### config.mk
export PLATFORM = asap7
export DESIGN_NAME = forwarding_hazard_unit_flat
export DESIGN_NICKNAME = d
export VERILOG_FILES = /design/src/rtl/forwarding_hazard_unit_pkg.sv /design/src/rtl/forwarding_hazard_unit_if.sv /design/src/rtl/forwarding_hazard_unit_fwd_hit_cmp.sv /design/src/rtl/forwarding_hazard_unit.sv /design/src/flat_wrapper.sv
export SDC_FILE = /design/constraint.sdc
export NUM_CORES = 1
export LEC_CHECK = 0
export ABC_AREA = 1
export CAP_MARGIN = 30
export CORE_MARGIN = 1
export CORE_UTILIZATION = 45
export CORNER = TC
export DETAILED_ROUTE_END_ITERATION = 12
export DONT_BUFFER_PORTS = 1
export PLACE_DENSITY = 0.63
export SYNTH_ARGS = -nofsm -noshare
export SYNTH_HDL_FRONTEND = slang
export SYNTH_SLANG_ARGS = --single-unit
### constraint.sdc
# times in ps, capacitances in fF
create_clock -name clk -period 410 [get_ports clk]
set_input_delay 61.5 -clock clk [delete_from_list [all_inputs] [get_ports clk]]
set_output_delay 61.5 -clock clk [all_outputs]
set_load 0.5 [all_outputs]
### src/rtl/forwarding_hazard_unit_pkg.sv
// rtl/forwarding_hazard_unit_pkg.sv - shared types for the EX forwarding/hazard unit
package forwarding_hazard_unit_pkg;

    localparam int REG_AW = 5;
    localparam int FWD_W  = 2;

    typedef enum logic [FWD_W-1:0] {
        FWD_NONE = 2'b00,
        FWD_WB   = 2'b01,
        FWD_MEM  = 2'b10
    } fwd_sel_t;

    typedef struct packed {
        logic              valid;
        logic              we;
        logic              is_load;
        logic [REG_AW-1:0] rd;
    } shadow_slot_t;

endpackage

### src/rtl/forwarding_hazard_unit_if.sv
// rtl/forwarding_hazard_unit_if.sv - ID-side decode info in, forwarding/hazard controls out
interface forwarding_hazard_unit_if
    import forwarding_hazard_unit_pkg::*;
#(
    parameter int CNT_W = 32
);
    logic              id_valid;
    logic [REG_AW-1:0] id_rs1;
    logic [REG_AW-1:0] id_rs2;
    logic              id_use_rs1;
    logic              id_use_rs2;
    logic [REG_AW-1:0] id_rd;
    logic              id_we;
    logic              id_is_load;
    logic              mem_stall;
    logic              ex_br_taken;
    logic [FWD_W-1:0]  ex_fwd_sel1;
    logic [FWD_W-1:0]  ex_fwd_sel2;
    logic              id_hold;
    logic              ex_bubble;
    logic              id_wb_byp1;
    logic              id_wb_byp2;
    logic [CNT_W-1:0]  stall_cnt;

    modport master (
        output id_valid, id_rs1, id_rs2, id_use_rs1, id_use_rs2, id_rd, id_we, id_is_load,
        output mem_stall, ex_br_taken,
        input  ex_fwd_sel1, ex_fwd_sel2, id_hold, ex_bubble, id_wb_byp1, id_wb_byp2, stall_cnt
    );

    modport slave (
        input  id_valid, id_rs1, id_rs2, id_use_rs1, id_use_rs2, id_rd, id_we, id_is_load,
        input  mem_stall, ex_br_taken,
        output ex_fwd_sel1, ex_fwd_sel2, id_hold, ex_bubble, id_wb_byp1, id_wb_byp2, stall_cnt
    );
endinterface

### src/rtl/forwarding_hazard_unit_fwd_hit_cmp.sv
// rtl/forwarding_hazard_unit_fwd_hit_cmp.sv - does a shadow slot produce the register an operand reads
module fwd_hit_cmp
    import forwarding_hazard_unit_pkg::*;
(
    input  shadow_slot_t      slot,
    input  logic [REG_AW-1:0] addr,
    input  logic              use_flag,
    output logic              hit
);
    // Load-ness only matters to the stall decision, which the top makes on the EX slot itself.
    logic unused_is_load;
    assign unused_is_load = slot.is_load;

    // x0 is hardwired zero: never a forwarding source.
    assign hit = use_flag && slot.valid && slot.we && (slot.rd == addr) && (addr != '0);
endmodule

### src/rtl/forwarding_hazard_unit.sv
// rtl/forwarding_hazard_unit.sv - tracks in-flight destinations, drives EX forwarding selects and stalls
module forwarding_hazard_unit
    import forwarding_hazard_unit_pkg::*;
#(
    parameter int CNT_W = 32
)(
    input  logic                     clk,
    input  logic                     rst,
    forwarding_hazard_unit_if.slave  bus
);
    shadow_slot_t     ex_s, mem_s, wb_s;
    fwd_sel_t         sel1_q, sel2_q, sel1_d, sel2_d;
    logic             bubble_q;
    logic [CNT_W-1:0] cnt_q;

    logic hit_ex1, hit_ex2, hit_mem1, hit_mem2, hit_wb1, hit_wb2;
    logic load_use;

    fwd_hit_cmp u_ex1  (.slot(ex_s),  .addr(bus.id_rs1), .use_flag(bus.id_use_rs1), .hit(hit_ex1));
    fwd_hit_cmp u_ex2  (.slot(ex_s),  .addr(bus.id_rs2), .use_flag(bus.id_use_rs2), .hit(hit_ex2));
    fwd_hit_cmp u_mem1 (.slot(mem_s), .addr(bus.id_rs1), .use_flag(bus.id_use_rs1), .hit(hit_mem1));
    fwd_hit_cmp u_mem2 (.slot(mem_s), .addr(bus.id_rs2), .use_flag(bus.id_use_rs2), .hit(hit_mem2));
    fwd_hit_cmp u_wb1  (.slot(wb_s),  .addr(bus.id_rs1), .use_flag(bus.id_use_rs1), .hit(hit_wb1));
    fwd_hit_cmp u_wb2  (.slot(wb_s),  .addr(bus.id_rs2), .use_flag(bus.id_use_rs2), .hit(hit_wb2));

    assign load_use = bus.id_valid && ex_s.is_load && (hit_ex1 || hit_ex2);

    // Whoever sits in EX now will be in MEM when this ID instruction reaches EX; nearer producer wins.
    always_comb begin
        sel1_d = FWD_NONE;
        sel2_d = FWD_NONE;
        if (hit_ex1)       sel1_d = FWD_MEM;
        else if (hit_mem1) sel1_d = FWD_WB;
        if (hit_ex2)       sel2_d = FWD_MEM;
        else if (hit_mem2) sel2_d = FWD_WB;
    end

    always_ff @(posedge clk) begin
        if (rst) begin
            ex_s     <= '0;
            mem_s    <= '0;
            wb_s     <= '0;
            sel1_q   <= FWD_NONE;
            sel2_q   <= FWD_NONE;
            bubble_q <= 1'b0;
            cnt_q    <= '0;
        end else if (!bus.mem_stall) begin
            wb_s  <= mem_s;
            mem_s <= ex_s;
            if (bus.ex_br_taken || load_use) begin
                ex_s     <= '0;
                bubble_q <= 1'b1;
                sel1_q   <= FWD_NONE;
                sel2_q   <= FWD_NONE;
                if (!bus.ex_br_taken)
                    cnt_q <= cnt_q + CNT_W'(1);
            end else begin
                ex_s     <= '{valid: bus.id_valid, we: bus.id_we, is_load: bus.id_is_load, rd: bus.id_rd};
                bubble_q <= ~bus.id_valid;
                sel1_q   <= sel1_d;
                sel2_q   <= sel2_d;
            end
        end
    end

    assign bus.id_hold     = load_use && !bus.ex_br_taken && !bus.mem_stall;
    assign bus.id_wb_byp1  = hit_wb1;
    assign bus.id_wb_byp2  = hit_wb2;
    assign bus.ex_fwd_sel1 = sel1_q;
    assign bus.ex_fwd_sel2 = sel2_q;
    assign bus.ex_bubble   = bubble_q;
    assign bus.stall_cnt   = cnt_q;
endmodule

### src/flat_wrapper.sv
// flat-port wrapper written by rule: the top's interface ports become plain ports
module forwarding_hazard_unit_flat import forwarding_hazard_unit_pkg::*;
#(
    parameter int CNT_W = 32
)
  (clk, rst, bus_id_valid, bus_id_rs1, bus_id_rs2, bus_id_use_rs1, bus_id_use_rs2, bus_id_rd, bus_id_we, bus_id_is_load, bus_mem_stall, bus_ex_br_taken, bus_ex_fwd_sel1, bus_ex_fwd_sel2, bus_id_hold, bus_ex_bubble, bus_id_wb_byp1, bus_id_wb_byp2, bus_stall_cnt);
  forwarding_hazard_unit_if #(.CNT_W(CNT_W)) bus_i ();
  input  logic clk;
  input  logic rst;
  input wire logic [$bits(bus_i.id_valid)-1:0] bus_id_valid;
  input wire logic [$bits(bus_i.id_rs1)-1:0] bus_id_rs1;
  input wire logic [$bits(bus_i.id_rs2)-1:0] bus_id_rs2;
  input wire logic [$bits(bus_i.id_use_rs1)-1:0] bus_id_use_rs1;
  input wire logic [$bits(bus_i.id_use_rs2)-1:0] bus_id_use_rs2;
  input wire logic [$bits(bus_i.id_rd)-1:0] bus_id_rd;
  input wire logic [$bits(bus_i.id_we)-1:0] bus_id_we;
  input wire logic [$bits(bus_i.id_is_load)-1:0] bus_id_is_load;
  input wire logic [$bits(bus_i.mem_stall)-1:0] bus_mem_stall;
  input wire logic [$bits(bus_i.ex_br_taken)-1:0] bus_ex_br_taken;
  output wire logic [$bits(bus_i.ex_fwd_sel1)-1:0] bus_ex_fwd_sel1;
  output wire logic [$bits(bus_i.ex_fwd_sel2)-1:0] bus_ex_fwd_sel2;
  output wire logic [$bits(bus_i.id_hold)-1:0] bus_id_hold;
  output wire logic [$bits(bus_i.ex_bubble)-1:0] bus_ex_bubble;
  output wire logic [$bits(bus_i.id_wb_byp1)-1:0] bus_id_wb_byp1;
  output wire logic [$bits(bus_i.id_wb_byp2)-1:0] bus_id_wb_byp2;
  output wire logic [$bits(bus_i.stall_cnt)-1:0] bus_stall_cnt;
  assign bus_i.id_valid = bus_id_valid;
  assign bus_i.id_rs1 = bus_id_rs1;
  assign bus_i.id_rs2 = bus_id_rs2;
  assign bus_i.id_use_rs1 = bus_id_use_rs1;
  assign bus_i.id_use_rs2 = bus_id_use_rs2;
  assign bus_i.id_rd = bus_id_rd;
  assign bus_i.id_we = bus_id_we;
  assign bus_i.id_is_load = bus_id_is_load;
  assign bus_i.mem_stall = bus_mem_stall;
  assign bus_i.ex_br_taken = bus_ex_br_taken;
  assign bus_ex_fwd_sel1 = bus_i.ex_fwd_sel1;
  assign bus_ex_fwd_sel2 = bus_i.ex_fwd_sel2;
  assign bus_id_hold = bus_i.id_hold;
  assign bus_ex_bubble = bus_i.ex_bubble;
  assign bus_id_wb_byp1 = bus_i.id_wb_byp1;
  assign bus_id_wb_byp2 = bus_i.id_wb_byp2;
  assign bus_stall_cnt = bus_i.stall_cnt;
  forwarding_hazard_unit #(.CNT_W(CNT_W)) u_core (.clk(clk), .rst(rst), .bus(bus_i));
endmodule
After elaboration in Yosys (flattened, before gate mapping)
Index checks and enable logic that the tools add are counted.
W data, S select, Z words.
{ "word_totals": {"regBits": 59, "input_bits": 24, "output_inout_bits": 40, "elab_cells": 67} }
{ "op_classes": {"n_addsub": 1, "n_eq_ne": 6, "n_mux": 8, "bitwise": 3, "n_reduce_logical": 35} }
{ "op_table": {"columns": ["op", "count"], "rows": [
  ["$add A32 B1 Y32 const B", 1],
  ["$eq A5 B5 Y1", 6],
  ["$logic_and A1 B1 Y1", 28],
  ["$reduce_bool A5 Y1", 2],
  ["$mux W2", 4],
  ["$mux W8", 1],
  ["$mux W1", 3],
  ["$not A1 Y1", 3],
  ["$reduce_and A3 Y1", 1],
  ["$logic_not A1 Y1", 2],
  ["$logic_or A1 B1 Y1", 2]
]} }

Depth between registers and ports, before layout
Gate-level depths: netlist of run 1.
{ "logic_depth": {"ltp_word": 8, "ltp_mapped": 10, "mapped_depth_nobuf": 10} }

By module
Synthesis of run 1 repeated with hierarchy kept, for this count alone.
{ "hier_totals": {"cells_unflattened": 549, "area_unflattened_um2": 63.292} }
{ "by_module_without_submodules": {"columns": ["module", "instances", "cells_per_inst", "area_per_inst_um2", "seq_area_each_um2"], "rows": [
  ["forwarding_hazard_unit", 1, 423, 50.345, 17.788],
  ["fwd_hit_cmp", 6, 21, 2.158, 0.000]
]} }

Least setup slack after synthesis of run 1
OpenSTA, ideal clock, no wires.
{ "synth_path": {"path_kind": "input port to output port", "start": "input bus_id_rs2[0]", "end": "output bus_id_hold", "arrival_time_ps": 255.8, "slack_ps": 92.7, "cell_stages": 8, "path_buffers": 2, "path_cell_list": "BUFx3 XNOR2x2 NOR2x1 NAND2x1 NOR2x2 OAI21x1 NOR2x2 BUFx4f"} }
{ "synth_between": {"elab_chain_cells": 7, "elab_cells_between_ends": 8, "classes_between": "1 x eq/ne; 7 x reduce/logical"} }
{ "synth_lines": {"columns": ["item", "line_no", "source"], "rows": [
  ["from (decl)", "flat_wrapper.sv:12", "input wire logic [$bits(bus_i.id_rs2)-1:0] bus_id_rs2;"],
  ["$eq A5 B5 Y1", "forwarding_hazard_unit_fwd_hit_cmp.sv:15", "assign hit = use_flag && slot.valid && slot.we && (slot.rd == addr) && (addr != '0);"],
  ["$logic_and A1 B1 Y1", "forwarding_hazard_unit_fwd_hit_cmp.sv:15", null],
  ["$logic_and A1 B1 Y1 (*)", "forwarding_hazard_unit_fwd_hit_cmp.sv:15", null],
  ["$logic_or A1 B1 Y1 (*)", "forwarding_hazard_unit.sv:26", "assign load_use = bus.id_valid && ex_s.is_load && (hit_ex1 || hit_ex2);"],
  ["$logic_and A1 B1 Y1 (*)", "forwarding_hazard_unit.sv:26", null],
  ["$logic_and A1 B1 Y1 (*) (2 in series)", "forwarding_hazard_unit.sv:66", "assign bus.id_hold = load_use && !bus.ex_br_taken && !bus.mem_stall;"],
  ["to (decl)", "flat_wrapper.sv:22", "output wire logic [$bits(bus_i.id_hold)-1:0] bus_id_hold;"]
]} }
Mark *: on every way between the ends. The rest lies on a longest branch, timed or not.

Worst setup path after layout of run 1
{ "layout_path": {"start": "register u_core.ex_s[7] in the netlist's numbering", "end": "output bus_id_hold"} }
{ "layout_between": {"elab_chain_cells": 8, "elab_cells_between_ends": 12, "classes_between": "12 x reduce/logical"} }
{ "layout_lines": {"columns": ["item", "line_no", "source"], "rows": [
  ["from (decl)", "forwarding_hazard_unit.sv:11", "shadow_slot_t ex_s, mem_s, wb_s;"],
  ["from (signal assigned)", "forwarding_hazard_unit.sv:58", "ex_s <= '{valid: bus.id_valid, we: bus.id_we, is_load: bus.id_is_load, rd: bus.id_rd};"],
  ["$logic_and A1 B1 Y1 (4 in series)", "forwarding_hazard_unit_fwd_hit_cmp.sv:15", null],
  ["$logic_or A1 B1 Y1 (*)", "forwarding_hazard_unit.sv:26", null],
  ["$logic_and A1 B1 Y1 (*)", "forwarding_hazard_unit.sv:26", null],
  ["$logic_and A1 B1 Y1 (*) (2 in series)", "forwarding_hazard_unit.sv:66", null]
]} }
Marks and branches as above.

==> results of run 1 <==
-- cell usage after synthesis, types with 4 or more instances --
| library cell | count |
|---|---|
| OAI21x1 | 40 |
| NAND2x1 | 55 |
| OA22x2 | 4 |
| AOI21x1 | 63 |
| NAND3x1 | 20 |
| XOR2x2 | 24 |
| AND2x2 | 8 |
| AO21x1 | 12 |
| NOR2x1 | 45 |
| BUFx3 | 4 |
| OR2x2 | 5 |
| INVx1 | 68 |
| DFFHQNx1 | 59 |
| AND3x1 | 18 |
| BUFx2 | 14 |
| AND4x1 | 4 |
| XNOR2x2 | 15 |
| NOR3x1 | 7 |
| OA21x2 | 9 |
| BUFx4f | 4 |
-- critical path, cell delays in order, from the launching register on --
cell	delay, ps
DFFHQNx1	64
NOR2x1	26
NAND2x1	23
NOR2x1	15
NAND2x1	14
NOR2x1	18
OAI21x1	25
NOR2x2	48
-- metal layers --
| metal | up-vias | share of wire [%] |
|---|---|---|
| M7 | - | 0 |
| M6 | 0 | 0 |
| M5 | 0 | 4.0 |
| M4 | 50 | 11 |
| M3 | 217 | 49 |
| M2 | 2156 | 36 |
| M1 | 1598 | - |
-- layout make-up --
class | instances | area [um^2] | area share (%)
clock buffer | 15 | 1.793 | 2.790
inverter | 68 | 2.989 | 4.651
multi-input combinational | 344 | 38.94 | 60.59
sequential | 59 | 17.20 | 26.77
tap | 84 | 2.449 | 3.811
timing repair buffer | 10 | 0.8894 | 1.384
-- path summary, 6_finish.rpt --
path | slack [ps] | from | end | depth (start not counted)
setup / recovery | 49 | u_core.ex_s[7] | bus_id_hold | 7
hold reg to reg | 58 | u_core.mem_s[7] | u_core.mem_s[7] | 1
hold / removal | 5 | rst | u_core.bus.stall_cnt[5] | 2
setup reg to reg | 79 | u_core.ex_s[1] | u_core.bus.stall_cnt[19] | 9
-- cell families after synthesis --
family	Yosys count
and+or+nand+nor	171
AOI/OAI and AO/OA	134
buffers and inverters	90
DFF	59
xor gates and xnor gates	39
-- cells in the final DEF (no fill, tap or decap), types with 4 or more instances in the layout --
master | netlist | routed
NOR2x1 | 45 | 45
OA21x2 | 9 | 9
XNOR2x2 | 15 | 15
NAND3x1 | 20 | 20
AND2x2 | 8 | 8
AO21x1 | 12 | 12
AND3x1 | 18 | 18
DFFHQNx1 | 59 | 59
OR2x2 | 5 | 5
OA22x2 | 4 | 4
INVx1 | 68 | 67
BUFx3 | 4 | 6
BUFx2 | 14 | 5
XOR2x2 | 24 | 24
NOR3x1 | 7 | 7
AOI21x1 | 63 | 63
AND4x1 | 4 | 4
NAND2x1 | 55 | 55
OAI21x1 | 40 | 40
BUFx4 | 0 | 9
-- sequential cells by signal (all words and copies together) (netlist names) --
name,count
u_core.bus.stall_cnt,32
u_core.ex_s,8
u_core.mem_s,7
u_core.wb_s,7
u_core.bus.ex_fwd_sel1,2
u_core.bus.ex_fwd_sel2,2
u_core.bus.ex_bubble,1
-- power by group through the flow --
stage | Sequential (mW) | Clock [mW] | Combinational [mW]
after floorplan | 0.184 | 0 | 0.0353
after global placement | 0.185 | 0 | 0.0299
after detailed placement | 0.185 | 0 | 0.0300
after CTS | 0.178 | 0.144 | 0.0349
after global routing | 0.178 | 0.149 | 0.0363
final | 0.178 | 0.142 | 0.0348
==> impl_metrics.py, run 1 <==
metrics = {
    "status": {
        "status": "finished, final reports clean",
    },
    "timing": {
        "min_period_ps": 360.9,
        "fin_ws_ps": 49.15,
        "min_period_over_period_pct": 88.01,
        "tightest_slew_ps": 211.3,
        "setup_viol": 0,
        "hold_viol_final": 0,
        "slew_violations": 0,
        "clock_skew_ps": 4.026,
        "slew_headroom_pct": 33.97,
        "fin_tns_setup_ps": 0,
        "timing.fmax_mhz": 2771,
        "rsz0062_at_grt": "false",
        "hold-worst-slack_ps": 4.806,
    },
    "routing": {
        "dr.pass1.iters": 3,
        "antenna_left": 0,
        "vias": 4021,
        "dr_wl_m4_um": 134,
        "wl_m3_um": 607,
        "drc": 0,
        "wl_per_cell_um": 2.143,
        "wl_um": 1243,
        "drt_iter0_drc": 72,
        "wl_m2_um": 450,
        "vias_per_cell": 6.933,
    },
    "clocking": {
        "cts_tree": "done",
        "numCtsBuffers": 9,
        "clkTransAtPathRegs_ps": 21,
        "ctsLongestPathBuffers": 2,
        "cts_root_buf": "BUFx4",
        "cts.sinks": 59,
        "cts_resized": 0,
        "cts_setup_buffers": 0,
        "ctsHoldBuffers": 3,
        "worstSkewPairLatency_ps": 63,
        "htreeDepth": 3,
    },
    "final_layout": {
        "drive_gt1_share_pct": 19.15,
        "stdcell_count": 580,
        "finalInstanceArea_um2": 64.27,
        "diodes": 0,
        "layout.nets": 516,
        "syn_to_final_growth_pct": 5.429,
        "n_fill_cell": 706,
        "final_util_pct": 48.82,
    },
    "yosys": {
        "synthArstFlopShare_pct": 0,
        "syn_area_per_cell_um2": 0.1236,
        "synth_comb_area_leader": "simple AND/OR/NAND/NOR gates",
        "yosys-top-cells-area": "DFFHQNx1, AOI21x1, NAND2x1",
        "synth_warnings": 1,
        "synthFlopType": "DFFHQNx1",
        "syn_nets": 517,
        "syn_inst": 493,
        "synth_compound_area_share_pct": 25.35,
        "synth_cell_types": 30,
        "ys_ff_latch": 59,
        "syn-cell-area_um2": 60.96,
        "synth_top_area_cell": "DFFHQNx1",
        "synth_simple_gate_area_share_pct": 28.27,
        "synth_top_area_share_pct": 28.22,
        "synth_fa_ha_area_share_pct": 0,
        "synth_xor_area_share_pct": 10.26,
        "synth_seq_area_share_pct": 28.22,
    },
    "place": {
        "portBuffers": 0,
        "placed_area_um2": 62.26,
        "pre_cts_slack_ps": 76.53,
        "routabilityCongestion": 0.5268,
        "dp_hpwl_um": 893.6,
        "placedCellCount": 562,
    },
    "setup_path": {
        "critPathKind": "reg2out",
        "start_kind": "register",
        "worstPathArrival_ps": 299,
        "end_kind": "output port",
        "worst_ep_required_time_ps": 349,
        "worst-path-max-fanout": 17,
    },
    "power": {
        "swShare_pct": 24.18,
        "power.switching_mw": 0.08566,
        "internal_power_mw": 0.2686,
        "pwr-share-comb_pct": 9.8,
        "power.share.clock_pct": 40.0,
        "p_leak_nw": 51.43,
        "powerDensity_nw_per_um2": 5513,
        "ir_worst_vdd_mv": 1.846,
        "power_mw": 0.3543,
        "seqPwrFrac_pct": 50.2,
    },
    "global_route": {
        "grt_pass1_vias": 3967,
        "use_m3_pct": 17.74,
        "grt_first_pass_wirelength_um": 1959,
        "use_m4_pct": 4.352,
        "grt_usage_pct": 8.561,
        "overflow": 0,
        "grt_max_degree": 40,
        "gr-usage-m2_pct": 17.30,
        "grt.busiest_layer": "M3",
    },
    "floorplanning": {
        "start_util_pct": 46.30,
        "fp-row-count": 42,
        "core-area_um2": 131.7,
        "die-area_um2": 186.0,
        "die_height_um": 13.64,
        "fp.dieW_um": 13.64,
        "num_io_pins": 64,
    },
    "job": {
        "cap_violations": 0,
    },
    "min_path": {
        "min_path_type": "in2reg",
    },
}
Power figures use the tool's default switching activity.
==> run 2: changes to the inputs <==
--- a/config.mk
+++ b/config.mk
@@ -10,6 +10,7 @@
 export CORE_MARGIN = 1
 export CORE_UTILIZATION = 45
 export CORNER = TC
+export CTS_BUF_LIST = BUFx8_ASAP7_75t_R
 export DETAILED_ROUTE_END_ITERATION = 12
 export DONT_BUFFER_PORTS = 1
 export PLACE_DENSITY = 0.63
==> constraint.sdc (replaced) <==
# times in ps, capacitances in fF
create_clock -name clk -period 351 [get_ports clk]
set_input_delay 52.65 -clock clk [delete_from_list [all_inputs] [get_ports clk]]
set_output_delay 52.65 -clock clk [all_outputs]
set_load 0.5 [all_outputs]
==> impl_metrics.py, run 2 (synthesis results as in run 1) <==
metrics = {
    "floorplanning": {
        "start_util_pct": 46.30,
        "fp.dieW_um": 13.64,
        "num_io_pins": 64,
        "die_height_um": 13.64,
        "fp-row-count": 42,
        "die-area_um2": 186.0,
        "core-area_um2": 131.7,
    },
    "timing": {
        "timing.fmax_mhz": 2974,
        "setup_viol": 0,
        "tightest_slew_ps": 134.7,
        "fin_tns_setup_ps": 0,
        "min_period_over_period_pct": 95.81,
        "rsz0062_at_grt": "false",
        "slew_headroom_pct": 57.90,
        "min_period_ps": 336.3,
        "clock_skew_ps": 2.822,
        "hold_viol_final": 0,
        "slew_violations": 0,
    },
    "setup_path": {
        "slowest_stage": "DFFHQNx1",
        "worst-path-max-fanout": 7,
        "critPathKind": "reg2out",
        "worst_ep_required_time_ps": 298,
        "cp_top_family": "simple AND/OR/NAND/NOR gates",
        "critPathBufInv": 0,
        "critPathMostFrequentCell": "NOR2x1",
        "path_cells": "NOR2x1 -> NAND2x1 -> NOR2x1 -> NAND2x1 -> NOR2x1 -> OAI21x1 -> NOR2x2",
        "start_kind": "register",
        "end_kind": "output port",
        "max_stage_delay_ps": 63,
        "worstPathArrival_ps": 284,
    },
    "routing": {
        "vias": 4034,
        "drt_iter0_drc": 77,
        "wl_per_cell_um": 2.108,
        "drc": 0,
        "antenna_left": 0,
        "dr.pass1.iters": 3,
        "vias_per_cell": 6.919,
        "wl_um": 1229,
    },
    "power": {
        "power_mw": 0.4322,
        "powerDensity_nw_per_um2": 6669,
        "pwr-share-comb_pct": 9.5,
        "p_leak_nw": 52.09,
        "power.switching_mw": 0.1070,
        "swShare_pct": 24.76,
        "seqPwrFrac_pct": 48.5,
        "ir_worst_vdd_mv": 2.414,
        "power.share.clock_pct": 42.1,
        "internal_power_mw": 0.3251,
    },
    "clocking": {
        "ctsLongestPathBuffers": 2,
        "clkTransAtPathRegs_ps": 15,
        "htreeDepth": 3,
        "numCtsBuffers": 9,
        "worstSkewPairLatency_ps": 53,
        "cts.sinks": 59,
        "cts_root_buf": "BUFx8",
        "cts_tree": "done",
    },
    "final_layout": {
        "final_cell_mix": "INVx1, AOI21x1, DFFHQNx1",
        "diodes": 0,
        "layout.nets": 518,
        "drive_gt1_share_pct": 19.24,
        "stdcell_count": 583,
        "syn_to_final_growth_pct": 6.314,
        "final_util_pct": 49.22,
        "layout_commonest_cell": "INVx1",
        "largest_reg_flops": 32,
        "n_fill_cell": 689,
    },
    "job": {
        "cap_violations": 0,
    },
    "place": {
        "routabilityCongestion": 0.5193,
        "placedCellCount": 561,
        "dp_hpwl_um": 894.8,
        "portBuffers": 0,
    },
    "global_route": {
        "grt_first_pass_wirelength_um": 1898,
        "overflow": 0,
        "grt_max_degree": 40,
        "grt_pass1_vias": 3844,
        "grt_usage_pct": 8.371,
    },
    "status": {
        "status": "finished, final reports clean",
    },
    "min_path": {
        "min_path_type": "in2reg",
    },
}
run 2: timing repair:
action / in CTS / in global routing
setup endpoints to repair: 0 / 1
endpoints found under the hold margin: 19 / 0
hold buffers: 5 / 0
gates resized for setup: 0 / 0
setup buffers: 0 / 0
run 2: worst paths after layout:
path	startpoint	to	slack [ps]	depth (start not counted)
hold reg to reg	u_core.mem_s[7]	u_core.mem_s[7]	57	1
setup reg to reg	u_core.ex_s[7]	u_core.bus.ex_fwd_sel1[0]	17	11
setup / recovery	u_core.ex_s[7]	bus_id_hold	15	7
hold / removal	rst	u_core.mem_s[7]	8	2
run 2: per-layer routing:
| layer | part of all wire (%) | GRT usage (%) | wire, um | vias to the layer above |
|---|---|---|---|---|
| M7 | 0 | 0 | 0 | - |
| M3 | 46 | 16.49 | 567 | 200 |
| M5 | 5.0 | 3.633 | 61 | 0 |
| M1 | - | - | - | 1604 |
| M6 | 0 | 0 | 0 | 0 |
| M2 | 39 | 17.52 | 481 | 2178 |
| M4 | 9.6 | 3.302 | 118 | 52 |
run 2: final cells by class:
cell class | count | area, um^2 | area share [%]
timing repair buffer | 11 | 1.006 | 1.552
inverter | 68 | 2.989 | 4.612
clock inverter | 6 | 0.3791 | 0.5849
sequential | 59 | 17.20 | 26.55
tap | 84 | 2.449 | 3.780
multi-input combinational | 345 | 39.03 | 60.23
clock buffer | 10 | 1.750 | 2.700
run 2: power groups by stage:
stage / sequential, mW / clock (mW) / combinational, mW
after floorplan: 0.215 / 0 / 0.0412
after global placement: 0.215 / 0 / 0.0348
after detailed placement: 0.215 / 0 / 0.0350
after CTS: 0.209 / 0.185 / 0.0409
after global routing: 0.209 / 0.192 / 0.0428
final: 0.209 / 0.182 / 0.0409
run 2: worst reg2reg max path, stage by stage (launching register included):
cell and delay, ps:
DFFHQNx1 63, NOR2x1 25, NAND2x1 22, NOR2x1 15, NAND2x1 14, NOR2x1 20
OAI21x1 35, BUFx6f 55, NAND2x1 27, INVx1 21, NAND2x1 13, AOI21x1 12
run 2: stage by stage:
stage	area (um^2)	worst slack [ps]	hold WS, ps
after global routing	64.81	0.7560	5.248
final	64.81	14.70	7.562
after detailed placement	62.23	27.46	52.84
after global placement	62.23	32.31	53.21
after floorplan	60.96	51.42	52.60
after CTS	64.72	15.61	5.824
